### src/rtl/operand_hazard_ctrl.sv
// Operand hazard control: load-use stall, EX/MEM forwarding select and shared HI/LO divider sequencing.
// Latency: stall/bubble/forwarding/div_start are combinational; a divide keeps the divider busy for DIV_CYCLES cycles.
// Backpressure: stall_id holds PC/IF/ID/ID and bubble_ex injects a NOP while a load-use or divider hazard is open.
module operand_hazard_ctrl #(
    parameter int DIV_CYCLES = 32
) (
    input  logic        clk,
    input  logic        rst,
    input  logic        id_valid,
    input  logic        id_read_en_1,
    input  logic        id_read_en_2,
    input  logic [4:0]  id_read_addr_1,
    input  logic [4:0]  id_read_addr_2,
    input  logic        id_is_div,
    input  logic        id_read_hilo,
    input  logic        ex_write_en,
    input  logic [4:0]  ex_write_addr,
    input  logic        ex_is_load,
    input  logic        mem_write_en,
    input  logic [4:0]  mem_write_addr,
    input  logic        flush,
    output logic        stall_id,
    output logic        bubble_ex,
    output logic [1:0]  fwd_sel_1,
    output logic [1:0]  fwd_sel_2,
    output logic        div_start,
    output logic        div_busy,
    output logic        div_done,
    output logic [15:0] stall_count
);

    typedef enum logic {
        IDLE    = 1'b0,
        DIV_RUN = 1'b1
    } state_t;

    localparam logic [5:0] DIV_LOAD = 6'(DIV_CYCLES - 1);

    state_t     state;
    state_t     state_nxt;
    logic [5:0] count;
    logic [5:0] count_nxt;

    logic m1_ex;
    logic m2_ex;
    logic m1_mem;
    logic m2_mem;
    logic load_hazard;
    logic div_hazard;

    // Register $0 is hardwired to zero, so it never creates a dependency.
    assign m1_ex  = id_read_en_1 & (id_read_addr_1 != 5'd0) & ex_write_en  & (id_read_addr_1 == ex_write_addr);
    assign m2_ex  = id_read_en_2 & (id_read_addr_2 != 5'd0) & ex_write_en  & (id_read_addr_2 == ex_write_addr);
    assign m1_mem = id_read_en_1 & (id_read_addr_1 != 5'd0) & mem_write_en & (id_read_addr_1 == mem_write_addr);
    assign m2_mem = id_read_en_2 & (id_read_addr_2 != 5'd0) & mem_write_en & (id_read_addr_2 == mem_write_addr);

    assign div_busy    = (state == DIV_RUN);
    assign load_hazard = id_valid & ex_write_en & ex_is_load & (m1_ex | m2_ex);
    assign div_hazard  = id_valid & div_busy & (id_is_div | id_read_hilo);
    assign stall_id    = (load_hazard | div_hazard) & ~flush;
    assign bubble_ex   = stall_id;

    // Forwarding mux selects: a load result is not available in EX, so only ALU results forward from EX.
    always_comb begin
        fwd_sel_1 = 2'd0;
        fwd_sel_2 = 2'd0;
        if (m1_ex & ~ex_is_load) begin
            fwd_sel_1 = 2'd1;
        end else if (m1_mem) begin
            fwd_sel_1 = 2'd2;
        end
        if (m2_ex & ~ex_is_load) begin
            fwd_sel_2 = 2'd1;
        end else if (m2_mem) begin
            fwd_sel_2 = 2'd2;
        end
    end

    // Divider sequencer: start only from IDLE when nothing stalls; flush aborts without a done pulse.
    always_comb begin
        state_nxt = state;
        count_nxt = count;
        div_start = 1'b0;
        div_done  = 1'b0;
        case (state)
            IDLE: begin
                if (rst & id_valid & id_is_div & ~stall_id & ~flush) begin
                    div_start = 1'b1;
                    state_nxt = DIV_RUN;
                    count_nxt = DIV_LOAD;
                end
            end
            DIV_RUN: begin
                if (flush) begin
                    state_nxt = IDLE;
                    count_nxt = 6'd0;
                end else if (count == 6'd0) begin
                    div_done  = 1'b1;
                    state_nxt = IDLE;
                end else begin
                    count_nxt = count - 6'd1;
                end
            end
            default: begin
                state_nxt = IDLE;
                count_nxt = 6'd0;
            end
        endcase
    end

    // Divider state and down-counter registers.
    always_ff @(posedge clk or negedge rst) begin
        if (!rst) begin
            state <= IDLE;
            count <= 6'd0;
        end else begin
            state <= state_nxt;
            count <= count_nxt;
        end
    end

    // Saturating stalled-cycle counter.
    always_ff @(posedge clk or negedge rst) begin
        if (!rst) begin
            stall_count <= 16'd0;
        end else if (stall_id && (stall_count != 16'hFFFF)) begin
            stall_count <= stall_count + 16'd1;
        end
    end

endmodule

### config.mk
export PLATFORM = ihp-sg13g2
export DESIGN_NAME = operand_hazard_ctrl
export DESIGN_NICKNAME = d
export VERILOG_FILES = /design/src/rtl/operand_hazard_ctrl.sv
export SDC_FILE = /design/constraint.sdc
export NUM_CORES = 1
export LEC_CHECK = 0
export BUFFER_PORTS_ARGS = -buffer_cell sg13g2_buf_2
export CAP_MARGIN = 20
export CORE_UTILIZATION = 57
export CTS_BUF_LIST = sg13g2_buf_4 sg13g2_buf_8
export DETAILED_ROUTE_END_ITERATION = 16
export GPL_TIMING_DRIVEN = 0
export PLACE_DENSITY_LB_ADDON = 0.2
export SLEW_MARGIN = 20
export SYNTH_ARGS = -nofsm -noshare
export SYNTH_HDL_FRONTEND = slang
export SYNTH_SLANG_ARGS = --single-unit
### constraint.sdc
create_clock -name clk -period 2.15 [get_ports clk]
set_input_delay 0.1075 -clock clk [delete_from_list [all_inputs] [get_ports clk]]
set_output_delay 0.1075 -clock clk [all_outputs]
set_load 0.01 [all_outputs]
* Word level (Yosys, flattened, before mapping)
Index checks and enable logic that the tools add are counted.
** Storage, ports and cells
- Output and inout port bits :: 25
- Flip-flop bits (word level) :: 23
- Bits of input ports :: 31
- Word-level logic and storage cells :: 62
** Cells by class
- Equal/unequal tests :: 7
- Bitwise gates (word level) :: 29
- Reduce and logical (&&, ||, !) cells :: 5
- Mux-type cells :: 16
- Add/sub/neg operators :: 2
** Operator list (count)
- 1-bit AND :: 22
- 5-bit == test :: 4
- 6-bit two-way mux :: 3
- 16-bit by 1-bit adder with 16-bit output (second input constant) :: 1
- 16-bit != test (second input constant) :: 1
- 6-bit one-hot mux with 2 select lines :: 1
- 5-bit nonzero test :: 2
- 2-bit two-way mux :: 4
- 1-bit two-way mux :: 7
- 6-bit logical NOT :: 1
- 6-bit by 1-bit subtractor with 6-bit output (second input constant) :: 1
- 1-bit NOT :: 4
- 3-bit != test (second input constant) :: 1
- 1-bit OR :: 3
- 2-bit != test (second input constant) :: 1
- 1-bit one-hot mux with 2 select lines :: 1
- 2-bit AND reduction :: 1
- 1-bit logical AND :: 1

* Depth between registers and ports, before layout
Gate-level depths: netlist (run 1).
- Word-level depth :: 13
- Gate-level depth with buffers :: 8
- Mapped depth without buffers :: 6

* Worst setup path after synthesis (run 1)
No wires, ideal clock.
- Path kind :: register to register
- From :: register stall_count[1]
- To :: register stall_count[14]
- Arrival :: 1132 ps
- Clock period less this slack :: 1250 ps
- Setup slack :: 900 ps
- Cell stages (with the launch flop) :: 8
- Setup time :: 118 ps
- Data required time :: 2032 ps
- Buffers on the path :: 1
- Cells stage by stage :: dfrbpq_1 -> nand4_1 -> or2_1 -> or2_1 -> buf_2 -> nor4_2 -> nand4_1 -> nor2b_1
** On the way
- Longest elaborated chain between the ends :: 2
- Elaborated cells on any way between the ends :: 3
- Those cells by class :: add/sub: 1; eq/ne: 1; reduce/logical: 1
** RTL lines
- from (decl) :: line 29 : output logic [15:0] stall_count
- from (signal assigned) :: line 127 : stall_count <= stall_count + 16'd1;
- parallel branches: the longest is 2 deep, another holds 16-bit by 1-bit adder with 16-bit output
Parallel ways; which one is timed is not known.
A chain may end at the register's enable or synchronous reset.

* Final worst setup path (run 1)
- From :: register state (netlist: div_busy)
- To :: register stall_count[12]
** On the way
- Longest elaborated chain between the ends :: 5
** RTL lines
- from (decl) :: line 39 : state_t state;
- from (signal assigned) :: line 117 : state <= state_nxt;
- 1-bit AND (2 in series) :: line 59 : assign div_hazard = id_valid & div_busy & (id_is_div | id_read_hilo);
- 1-bit OR :: line 60 : assign stall_id = (load_hazard | div_hazard) & ~flush;
- 1-bit AND :: line 60
- 1-bit logical AND :: line 126 : end else if (stall_id && (stall_count != 16'hFFFF)) begin
Every way passes these cells.

==> results of run 1 <==
synthesized netlist by cell type (all sizes together), types with 3 or more instances:
cell	n	share of area
nand3	3	0.0097
xnor2	11	0.057
nand2	17	0.044
nor2	14	0.036
a21oi	9	0.029
inv	18	0.035
nand2b	3	0.012
a21o	4	0.018
or2	7	0.023
buf	4	0.018
a221oi	4	0.021
nor2b	4	0.013
nor4	10	0.062
nand4	7	0.027
xor2	20	0.10
a22oi	5	0.019
o21ai	4	0.013
dfrbpq	23	0.40
nor3	10	0.040
per-layer routing:
metal | global-route usage | wire length, um
Metal2 | 0.2172 | 3353
Metal3 | 0.1112 | 2405
Metal4 | 0.006256 | 354
Metal5 | 0 | 0
sequential cells by signal, indices dropped and copies added, names as in the netlist:
name	flops
count	6
div_busy	1
stall_count	16
how the worst max path moves through the flow:
stage	startpoint	end	slack (ps)	cells after the start
detailed placement	div_busy	stall_count[12]	580	10
CTS	div_busy	stall_count[12]	560	10
finish	div_busy	stall_count[12]	540	10
global placement	id_read_addr_2[2]	stall_count[12]	820	8
floorplan	stall_count[1]	stall_count[14]	900	7
global route	div_busy	stall_count[12]	400	10
cell families (layout without fill, tap and decap cells):
logic type / count (synthesis) / in the layout / synth area share
flip-flops: 23 / 23 / 0.4035
buffers and inverters: 22 / 88 / 0.05264
AND/OR/NAND/NOR: 77 / 77 / 0.2755
multiplexers: 1 / 1 / 0.006498
XOR/XNOR: 31 / 31 / 0.1612
AO/OA/AOI/OAI: 26 / 26 / 0.1007
critical path, delay by kind of cell (launching register included):
family                    cells  cell delay, ps
AOI/OAI and AO/OA             3             440
xor gates and xnor gates      1             130
DFF                           1             190
buffers and inverters         4             510
and+or+nand+nor               2             230
final cells by class:
| type | instances | area [um^2] |
|---|---|---|
| Fill cell | 223 | 1330 |
| Multi-Input combinational cell | 135 | 1519 |
| Clock buffer | 5 | 72.58 |
| Clock inverter | 1 | 5.443 |
| Inverter | 18 | 97.98 |
| Buffer | 4 | 48.99 |
| Sequential cell | 23 | 1127 |
| Timing Repair Buffer | 60 | 535.2 |
power by group through the flow:
| stage | clock network (mW) | registers (mW) | logic, mW |
|---|---|---|---|
| 2_1_floorplan | 0 | 0.638 | 0.0691 |
| 3_3_place_gp | 0 | 0.639 | 0.122 |
| 3_5_place_dp | 0 | 0.643 | 0.132 |
| 4_1_cts | 0.181 | 0.636 | 0.132 |
| 5_1_grt | 0.199 | 0.640 | 0.145 |
| 6_report | 0.177 | 0.637 | 0.134 |
==> out/metrics.yaml, run 1 <==
timing:
  worst_slack_ps: 537.7
  rsz0062_at_grt: "no"
  worst_pin_slew_ps: 269.3
  finalMaxSlewViolations: 0
  min_period_over_period: 0.7499
  finalCriticalPeriod_ps: 1612
  drv_fanout: 0
  finalSetupTns_ps: 0
  finClkSkew_ps: 3.849
  setup-violations-final: 0
  hold_viol: 0
  timing.hold.ws_ps: 110.2
  maxSlewHeadroom: 0.8926
  max_freq_mhz: 620.2
finish:
  layout_common_cells: "buf_2 (57), dfrbpq_1 (23), xor2_1 (20)"
  final_util: 0.7192
  drive_gt1_frac: 0.2967
  insertedDiodeCount: 0
  syn_to_final_growth_pct: 21.96
  finalNetCount: 278
  final_common_cell: "buf_2"
  fin_cells: 246
  postLayoutCellArea_um2: 3406
power:
  p_switching_mw: 0.1888
  p_seq_frac: 0.672
  internal-power_mw: 0.7592
  p_per_area_nw_per_um2: 278.4
  clockPowerShare: 0.187
  combinationalPowerShare: 0.141
  power_mw: 0.9481
  leakage_nw: 103.6
  netSwitchingFraction: 0.1991
  ir_worst_vdd_v: 0.001734
flow_run:
  drv_cap: 0
routing:
  wl_per_cell_um: 24.85
  drt_iter0_drc: 138
  firstDrtPassIters: 6
  avgViaCountPerCell: 6.236
  drt_wl_total_um: 6114
  ant_nets: 0
  drc: 0
  via_count: 1534
floorplanning:
  pin_count: 56
  core-area_um2: 4736
  initial_core_util: 0.5897
  tap_cells: 0
  dieHeight_um: 105.0
  die_width_um: 105.0
  die_area_um2: 11020
  rows: 18
placed_design:
  gp_congestion: 0.5726
  post_dp_cell_area_um2: 3328
  place_ws_ps: 584.9
  dp.cells: 240
  hpwlAfterDp_um: 5190
  port_buffers: 55
global_routing:
  grtUsageTotal: 0.08000
  grt_pass1_wl_um: 9554
  grt_max_degree: 9
  grt.overflow.total: 0
  antenna_found_initial: 0
  grt_pass1_vias: 1498
clock_network:
  cts_setup_buffers: 0
  clock_latency_ps: 190
  hold_buffers: 0
  cts_made_buffers: 5
  clkSinkCount: 23
  cts_resized: 0
  cts_max_path_buffers: 2
  htreeDepth: 2
  cts_root_buffer: "buf_4"
  clk_pin_slew_ps: 40
  cts_tree: "built"
synth:
  syn-mean-instance-area_um2: 15.51
  synth-seq-cells: 23
  synth_warnings: 1
  synth.yosys.seq_area_share: 0.4035
  synth.distinct_cells: 27
  synthFlopType: "dfrbpq_1"
  synth_nets: 211
  syn_inst: 180
  synth_area_um2: 2792
run_status:
  outcome: "finished clean"
worst_setup_path:
  slowest_delay_ps: 190
  start_kind: "flip-flop"
  rr_worst_depth: 10
  critPathArrivalTime_ps: 1680
  r2r-start: "div_busy"
  path_cells: "buf_2, buf_1, o21ai_1, a21o_1, a21oi_1, nand2b_2, buf_8, buf_1, nor4_2, xor2_1"
  regToRegEndpoint: "stall_count[12]"
  crit_path_frequent_cell: "buf_1"
  endpoint_kind: "flip-flop"
  cp_slowest_cell: "dfrbpq_1"
  crit_fanout: 8
  crit_required_ps: 2220
  critPathKind: "flip-flop to flip-flop"
  r2r_slack_ps: 540
worst_hold_path:
  hp-class: "input pin to async pin"
Power figures use the tool's default switching activity.
==> inputs of run 2 (changes only) <==
--- a/config.mk
+++ b/config.mk
@@ -7,7 +7,7 @@
 export LEC_CHECK = 0
 export BUFFER_PORTS_ARGS = -buffer_cell sg13g2_buf_2
 export CAP_MARGIN = 20
-export CORE_UTILIZATION = 57
+export CORE_UTILIZATION = 48
 export CTS_BUF_LIST = sg13g2_buf_4 sg13g2_buf_8
 export DETAILED_ROUTE_END_ITERATION = 16
 export GPL_TIMING_DRIVEN = 0
==> constraint.sdc (replaced) <==
create_clock -name clk -period 1.3 [get_ports clk]
set_input_delay 0.065 -clock clk [delete_from_list [all_inputs] [get_ports clk]]
set_output_delay 0.065 -clock clk [all_outputs]
set_load 0.01 [all_outputs]
==> run 2 against run 1 <==
Compared with the run above: utilization fell by 6.4 points; largest cell class unchanged; die area grew 12%; clock-buffer cell count did not move; global-route usage is 1.3 points lower; wire length fell by 3.8%; clock skew hardly changed; flip-flop and latch count stayed put; design area increased by 4.8%; cell count rose by 5.7%; critical endpoint unchanged; highest routed layer unchanged.
==> out/metrics.yaml, run 2 (synthesis gave the netlist of run 1 again) <==
run_status:
  outcome: "finished clean"
finish:
  largest_register: "stall_count"
  final_util: 0.6552  # -0.06393
  multi_input_area_um2: 1542  # +1.6%
  final_common_cell: "buf_2"
  drive_gt1_frac: 0.3192  # +0.02248
  fillCellCount: 284  # +27%
  largest_reg_flops: 16  # unchanged
  insertedDiodeCount: 0  # unchanged
  register_area_um2: 1136  # +0.80%
  finalNetCount: 292  # +5.0%
  layout_common_cells: "buf_2 (55), xor2_1 (20), buf_1 (20)"
  syn_to_final_growth_pct: 27.81
timing:
  maxSlewHeadroom: 0.9086  # +0.01606
  min_period_over_period: 0.9663  # +0.2164
  finClkSkew_ps: 3.730  # -0.1189 ps
  finalCriticalPeriod_ps: 1256  # -356.1 ps
  worst_pin_slew_ps: 229.1  # -40.26 ps
  setup-violations-final: 0  # unchanged
  timing.hold.ws_ps: 132.7  # +22.46 ps
  hold_viol: 0  # unchanged
  finalMaxSlewViolations: 0  # unchanged
  max_freq_mhz: 796.0  # +28%
  drv_fanout: 0  # unchanged
  worst_slack_ps: 43.76  # -493.9 ps
power:
  leakage_nw: 136.9  # +32%
  p_per_area_nw_per_um2: 442.7  # +59%
  ir_worst_vdd_v: 0.003073  # +77%
floorplanning:
  rows: 19  # +1
  pin_count: 56  # unchanged
  die_area_um2: 12380  # +12%
  dieHeight_um: 111.3  # +6.0%
  core-area_um2: 5447  # +15%
  initial_core_util: 0.5127  # -0.07700
  die_width_um: 111.3  # +6.0%
  tap_cells: 0  # unchanged
routing:
  firstDrtPassIters: 4  # -2
  avgViaCountPerCell: 5.546  # -11%
  drc: 0  # unchanged
  drt_iter0_drc: 57  # -59%
  wl_per_cell_um: 22.62  # -9.0%
  via_count: 1442  # -6.0%
  ant_nets: 0  # unchanged
  drt_wl_total_um: 5882  # -3.8%
clock_network:
  hold_buffers: 0  # unchanged
  clock_latency_ps: 190  # about the same
  htreeDepth: 2  # unchanged
  cts_tree: "built"
  cts_root_buffer: "buf_4"
  clk_pin_slew_ps: 50  # about the same
  cts_max_path_buffers: 2  # unchanged
  clkSinkCount: 23  # unchanged
  cts_made_buffers: 5  # unchanged
worst_setup_path:
  critPathKind: "flip-flop to flip-flop"
  critPathArrivalTime_ps: 1320  # -360 ps
  start_kind: "flip-flop"
  slowest_delay_ps: 210  # +20 ps
  cp_slowest_cell: "dfrbpq_2"
  crit_required_ps: 1370  # -850 ps
  endpoint_kind: "flip-flop"
  crit_path_frequent_cell: "or2_2"
  path_cells: "nand4_1, or2_2, or2_2, buf_1, nor4_2, xor2_1"
  crit_fanout: 5  # -3
global_routing:
  grt_pass1_vias: 1526  # +1.9%
  grt.overflow.total: 0  # unchanged
  grt_max_degree: 9  # unchanged
  grt_pass1_wl_um: 9244  # -3.2%
  antenna_found_initial: 0  # unchanged
  grtUsageTotal: 0.06679  # -0.01321
placed_design:
  gp_congestion: 0.5260  # -8.1%
  place_ws_ps: -272.1  # -857.0 ps
  hpwlAfterDp_um: 4696  # -9.5%
  port_buffers: 55  # unchanged
worst_hold_path:
  hp-class: "input pin to flip-flop"
flow_run:
  drv_cap: 0  # unchanged
-- run 2: area by class of cell --
class                      instances  area share
clock buffer                       5     0.02034
timing repair buffer              76      0.1917
buffer                             2    0.008643
inverter                          18     0.02745
clock inverter                     1    0.001525
multi-input combinational        135      0.4321
sequential                        23      0.3183
-- run 2: per-stage QoR --
stage / cells / area [um^2] / setup TNS (ps) / power [mW]
2_1_floorplan: 180 / 2792 / 0 / 1.170
3_3_place_gp: 235 / 3291 / -57.95 / 1.264
3_5_place_dp: 241 / 3335 / -1925 / 1.273
4_1_cts: 253 / 3495 / 0 / 1.573
5_1_grt: 260 / 3569 / -2.663 / 1.652
6_report: 260 / 3569 / 0 / 1.580
-- run 2: path summary, 6_finish.rpt --
path                           startpoint              end  slack (ps)  cells past startpoint
min reg2reg                stall_count[3]   stall_count[3]         280                      1
min in group asynchronous             rst         count[0]         260                      2
max reg2reg                stall_count[2]  stall_count[12]          40                      6
max                        stall_count[2]  stall_count[12]          40                      6
max in group asynchronous             rst   stall_count[6]         580                      4
min                                 flush         count[0]         130                      3
-- run 2: metal layers --
metal	GRT usage	part of all wire	routed length, um	vias up
Metal2	0.1758	0.57	3347	625
Metal3	0.1008	0.42	2445	20
Metal1	-	-	-	797
Metal4	0	0.015	90	0
Metal5	0	0	0	-
-- run 2: worst max-delay path: cells and delay by family, from the launching register on --
kind | cells | cell delay (ps)
xor gates and xnor gates | 1 | 120
buffers and inverters | 1 | 130
DFF | 1 | 210
and+or+nand+nor | 4 | 680
-- run 2: repair_timing --
item,4_1_cts,5_1_grt
hold endpoints to repair,0,0
resized for setup,9,7
setup endpoints to repair,15,11
setup buffers,7,8
pin swaps,4,8
-- run 2: where the power goes --
group	internal (mW)	switching, mW
clock	0.144	0.151
sequential	1.01	0.0329
combinational	0.112	0.126
total	1.27	0.310
==> inputs of run 3 (changes only) <==
--- a/config.mk
+++ b/config.mk
@@ -12,6 +12,7 @@
 export DETAILED_ROUTE_END_ITERATION = 16
 export GPL_TIMING_DRIVEN = 0
 export PLACE_DENSITY_LB_ADDON = 0.2
+export RECOVER_POWER = 25
 export SLEW_MARGIN = 20
 export SYNTH_ARGS = -nofsm -noshare
 export SYNTH_HDL_FRONTEND = slang
==> run 3 against run 2 <==
Compared with the run above: global-route usage stayed put; non-clock buffer count stayed put; highest routed layer unchanged; critical path type unchanged; largest power group unchanged; sequential power hardly changed; sequential share of layout area is 0.13 points higher; utilization is 0.27 points lower; largest cell class unchanged.
==> out/metrics.yaml, run 3 (synthesis gave the netlist of run 1 again) <==
global_routing:
  antenna_found_initial: 0  # unchanged
  grt.overflow.total: 0  # unchanged
  grt_pass1_wl_um: 9244  # unchanged
  grt_pass1_vias: 1526  # unchanged
  grtUsageTotal: 0.06679  # unchanged
  grt_max_degree: 9  # unchanged
finish:
  layout_common_cells: "buf_2 (47), buf_1 (28), xor2_1 (20)"
  finalNetCount: 292  # unchanged
  largest_reg_flops: 16  # unchanged
  final_common_cell: "buf_2"
  largest_register: "stall_count"
  fin_cells: 260  # unchanged
  syn_to_final_growth_pct: 27.29
  drive_gt1_frac: 0.2885  # -0.03077
  insertedDiodeCount: 0  # unchanged
clock_network:
  htreeDepth: 2  # unchanged
  hold_buffers: 0  # unchanged
  cts_made_buffers: 5  # unchanged
  clk_pin_slew_ps: 50  # about the same
  clock_latency_ps: 190  # about the same
  clkSinkCount: 23  # unchanged
  cts_root_buffer: "buf_4"
  cts_tree: "built"
  cts_max_path_buffers: 2  # unchanged
floorplanning:
  pin_count: 56  # unchanged
  initial_core_util: 0.5127  # unchanged
  tap_cells: 0  # unchanged
  rows: 19  # unchanged
  dieHeight_um: 111.3  # unchanged
  core-area_um2: 5447  # unchanged
  die_area_um2: 12380  # unchanged
  die_width_um: 111.3  # unchanged
timing:
  worst_pin_slew_ps: 225.8  # -3.243 ps
  finClkSkew_ps: 3.938  # +0.2086 ps
  finalCriticalPeriod_ps: 1259  # +2.673 ps
  maxSlewHeadroom: 0.9099  # +0.001294
  min_period_over_period: 0.9684  # +0.002057
  setup-violations-final: 0  # unchanged
  drv_fanout: 0  # unchanged
  hold_viol: 0  # unchanged
  max_freq_mhz: 794.3  # -0.21%
  finalSetupTns_ps: 0  # unchanged
  finalMaxSlewViolations: 0  # unchanged
power:
  combinationalPowerShare: 0.150  # about the same
  ir_worst_vdd_v: 0.002829  # -7.9%
  netSwitchingFraction: 0.1963  # +0.0003242
  p_per_area_nw_per_um2: 444.6  # +0.45%
  p_switching_mw: 0.3103  # +0.20%
  p_seq_frac: 0.662  # about the same
  clockPowerShare: 0.187  # about the same
  leakage_nw: 137.2  # +0.19%
  internal-power_mw: 1.270  # about the same
placed_design:
  hpwlAfterDp_um: 4696  # unchanged
  dp.cells: 241  # unchanged
  port_buffers: 55  # unchanged
  gp_congestion: 0.5260  # unchanged
run_status:
  outcome: "finished clean"
worst_setup_path:
  crit_required_ps: 1370  # about the same
  critPathArrivalTime_ps: 1330  # about the same
  rr_worst_depth: 6  # unchanged
  endpoint_kind: "flip-flop"
  crit_fanout: 5  # unchanged
  start_kind: "flip-flop"
  critPathKind: "flip-flop to flip-flop"
worst_hold_path:
  hp-class: "input pin to flip-flop"
  holdPathStages: 3  # unchanged
routing:
  dr_wl_metal3_um: 2433  # -0.49%
  metal4_length_um: 92  # +2.2%
  ant_nets: 0  # unchanged
  via_count: 1449  # +0.49%
  drt_wl_total_um: 5870  # -0.20%
  firstDrtPassIters: 4  # unchanged
  drt_iter0_drc: 53  # -7.0%
  avgViaCountPerCell: 5.573  # +0.49%
  wl_per_cell_um: 22.58  # -0.20%
  drc: 0  # unchanged
  metal2_length_um: 3344  # about the same
flow_run:
  drv_cap: 0  # unchanged
-- run 3: final timing paths --
kind	from	endpoint	slack (ps)
min in group asynchronous	rst	count[0]	260
max	stall_count[2]	stall_count[12]	40
max reg2reg	stall_count[2]	stall_count[12]	40
max in group asynchronous	rst	stall_count[6]	580
min reg2reg	stall_count[3]	stall_count[3]	280
min	flush	count[0]	130
-- run 3: area by class of cell --
cell class | count | area (um^2)
Buffer | 2 | 30.84
Multi-Input combinational cell | 135 | 1542
Timing Repair Buffer | 76 | 669.5
Sequential cell | 23 | 1136
Fill cell | 286 | 1892
Clock buffer | 5 | 72.58
Clock inverter | 1 | 5.443
Inverter | 18 | 97.98
-- run 3: what timing repair did --
| item | 4_1_cts | 5_1_grt |
|---|---|---|
| pin swaps | 4 | 8 |
| gates cloned | 0 | 0 |
| setup buffers | 7 | 8 |
| resized for setup | 9 | 7 |
| endpoints found under the setup margin | 15 | 11 |
-- run 3: worst max-delay path, cell delays in order (launching register included) --
cell,delay (ps)
dfrbpq_2,210
nand4_1,160
or2_2,210
or2_2,160
buf_1,130
nor4_2,150
xor2_1,120
-- run 3: metal layers --
layer / up-vias / part of all wire / GRT usage
Metal2: 629 / 0.57 / 0.1758
Metal1: 798 / - / -
Metal5: - / 0 / 0
Metal4: 0 / 0.016 / 0
Metal3: 22 / 0.41 / 0.1008
-- run 3: power groups by stage --
stage,Combinational (mW),Clock (mW),Sequential (mW)
final,0.238,0.296,1.05
after floorplan,0.114,0,1.06
after detailed placement,0.214,0,1.06
after global routing,0.266,0.336,1.05
after CTS,0.219,0.305,1.05
after global placement,0.205,0,1.06
-- run 3: per-stage QoR --
step	hold WS (ps)	util	instance area (um^2)	power (mW)	setup WS, ps
after floorplan	162.0	-	2792	1.170	50.00
after global placement	278.6	0.6043	3291	1.264	-46.12
after detailed placement	285.1	0.6123	3335	1.273	-272.1
after CTS	127.5	0.6416	3495	1.573	0.6285
after global routing	124.9	0.6526	3554	1.652	-2.663
final	131.9	0.6526	3554	1.580	41.09
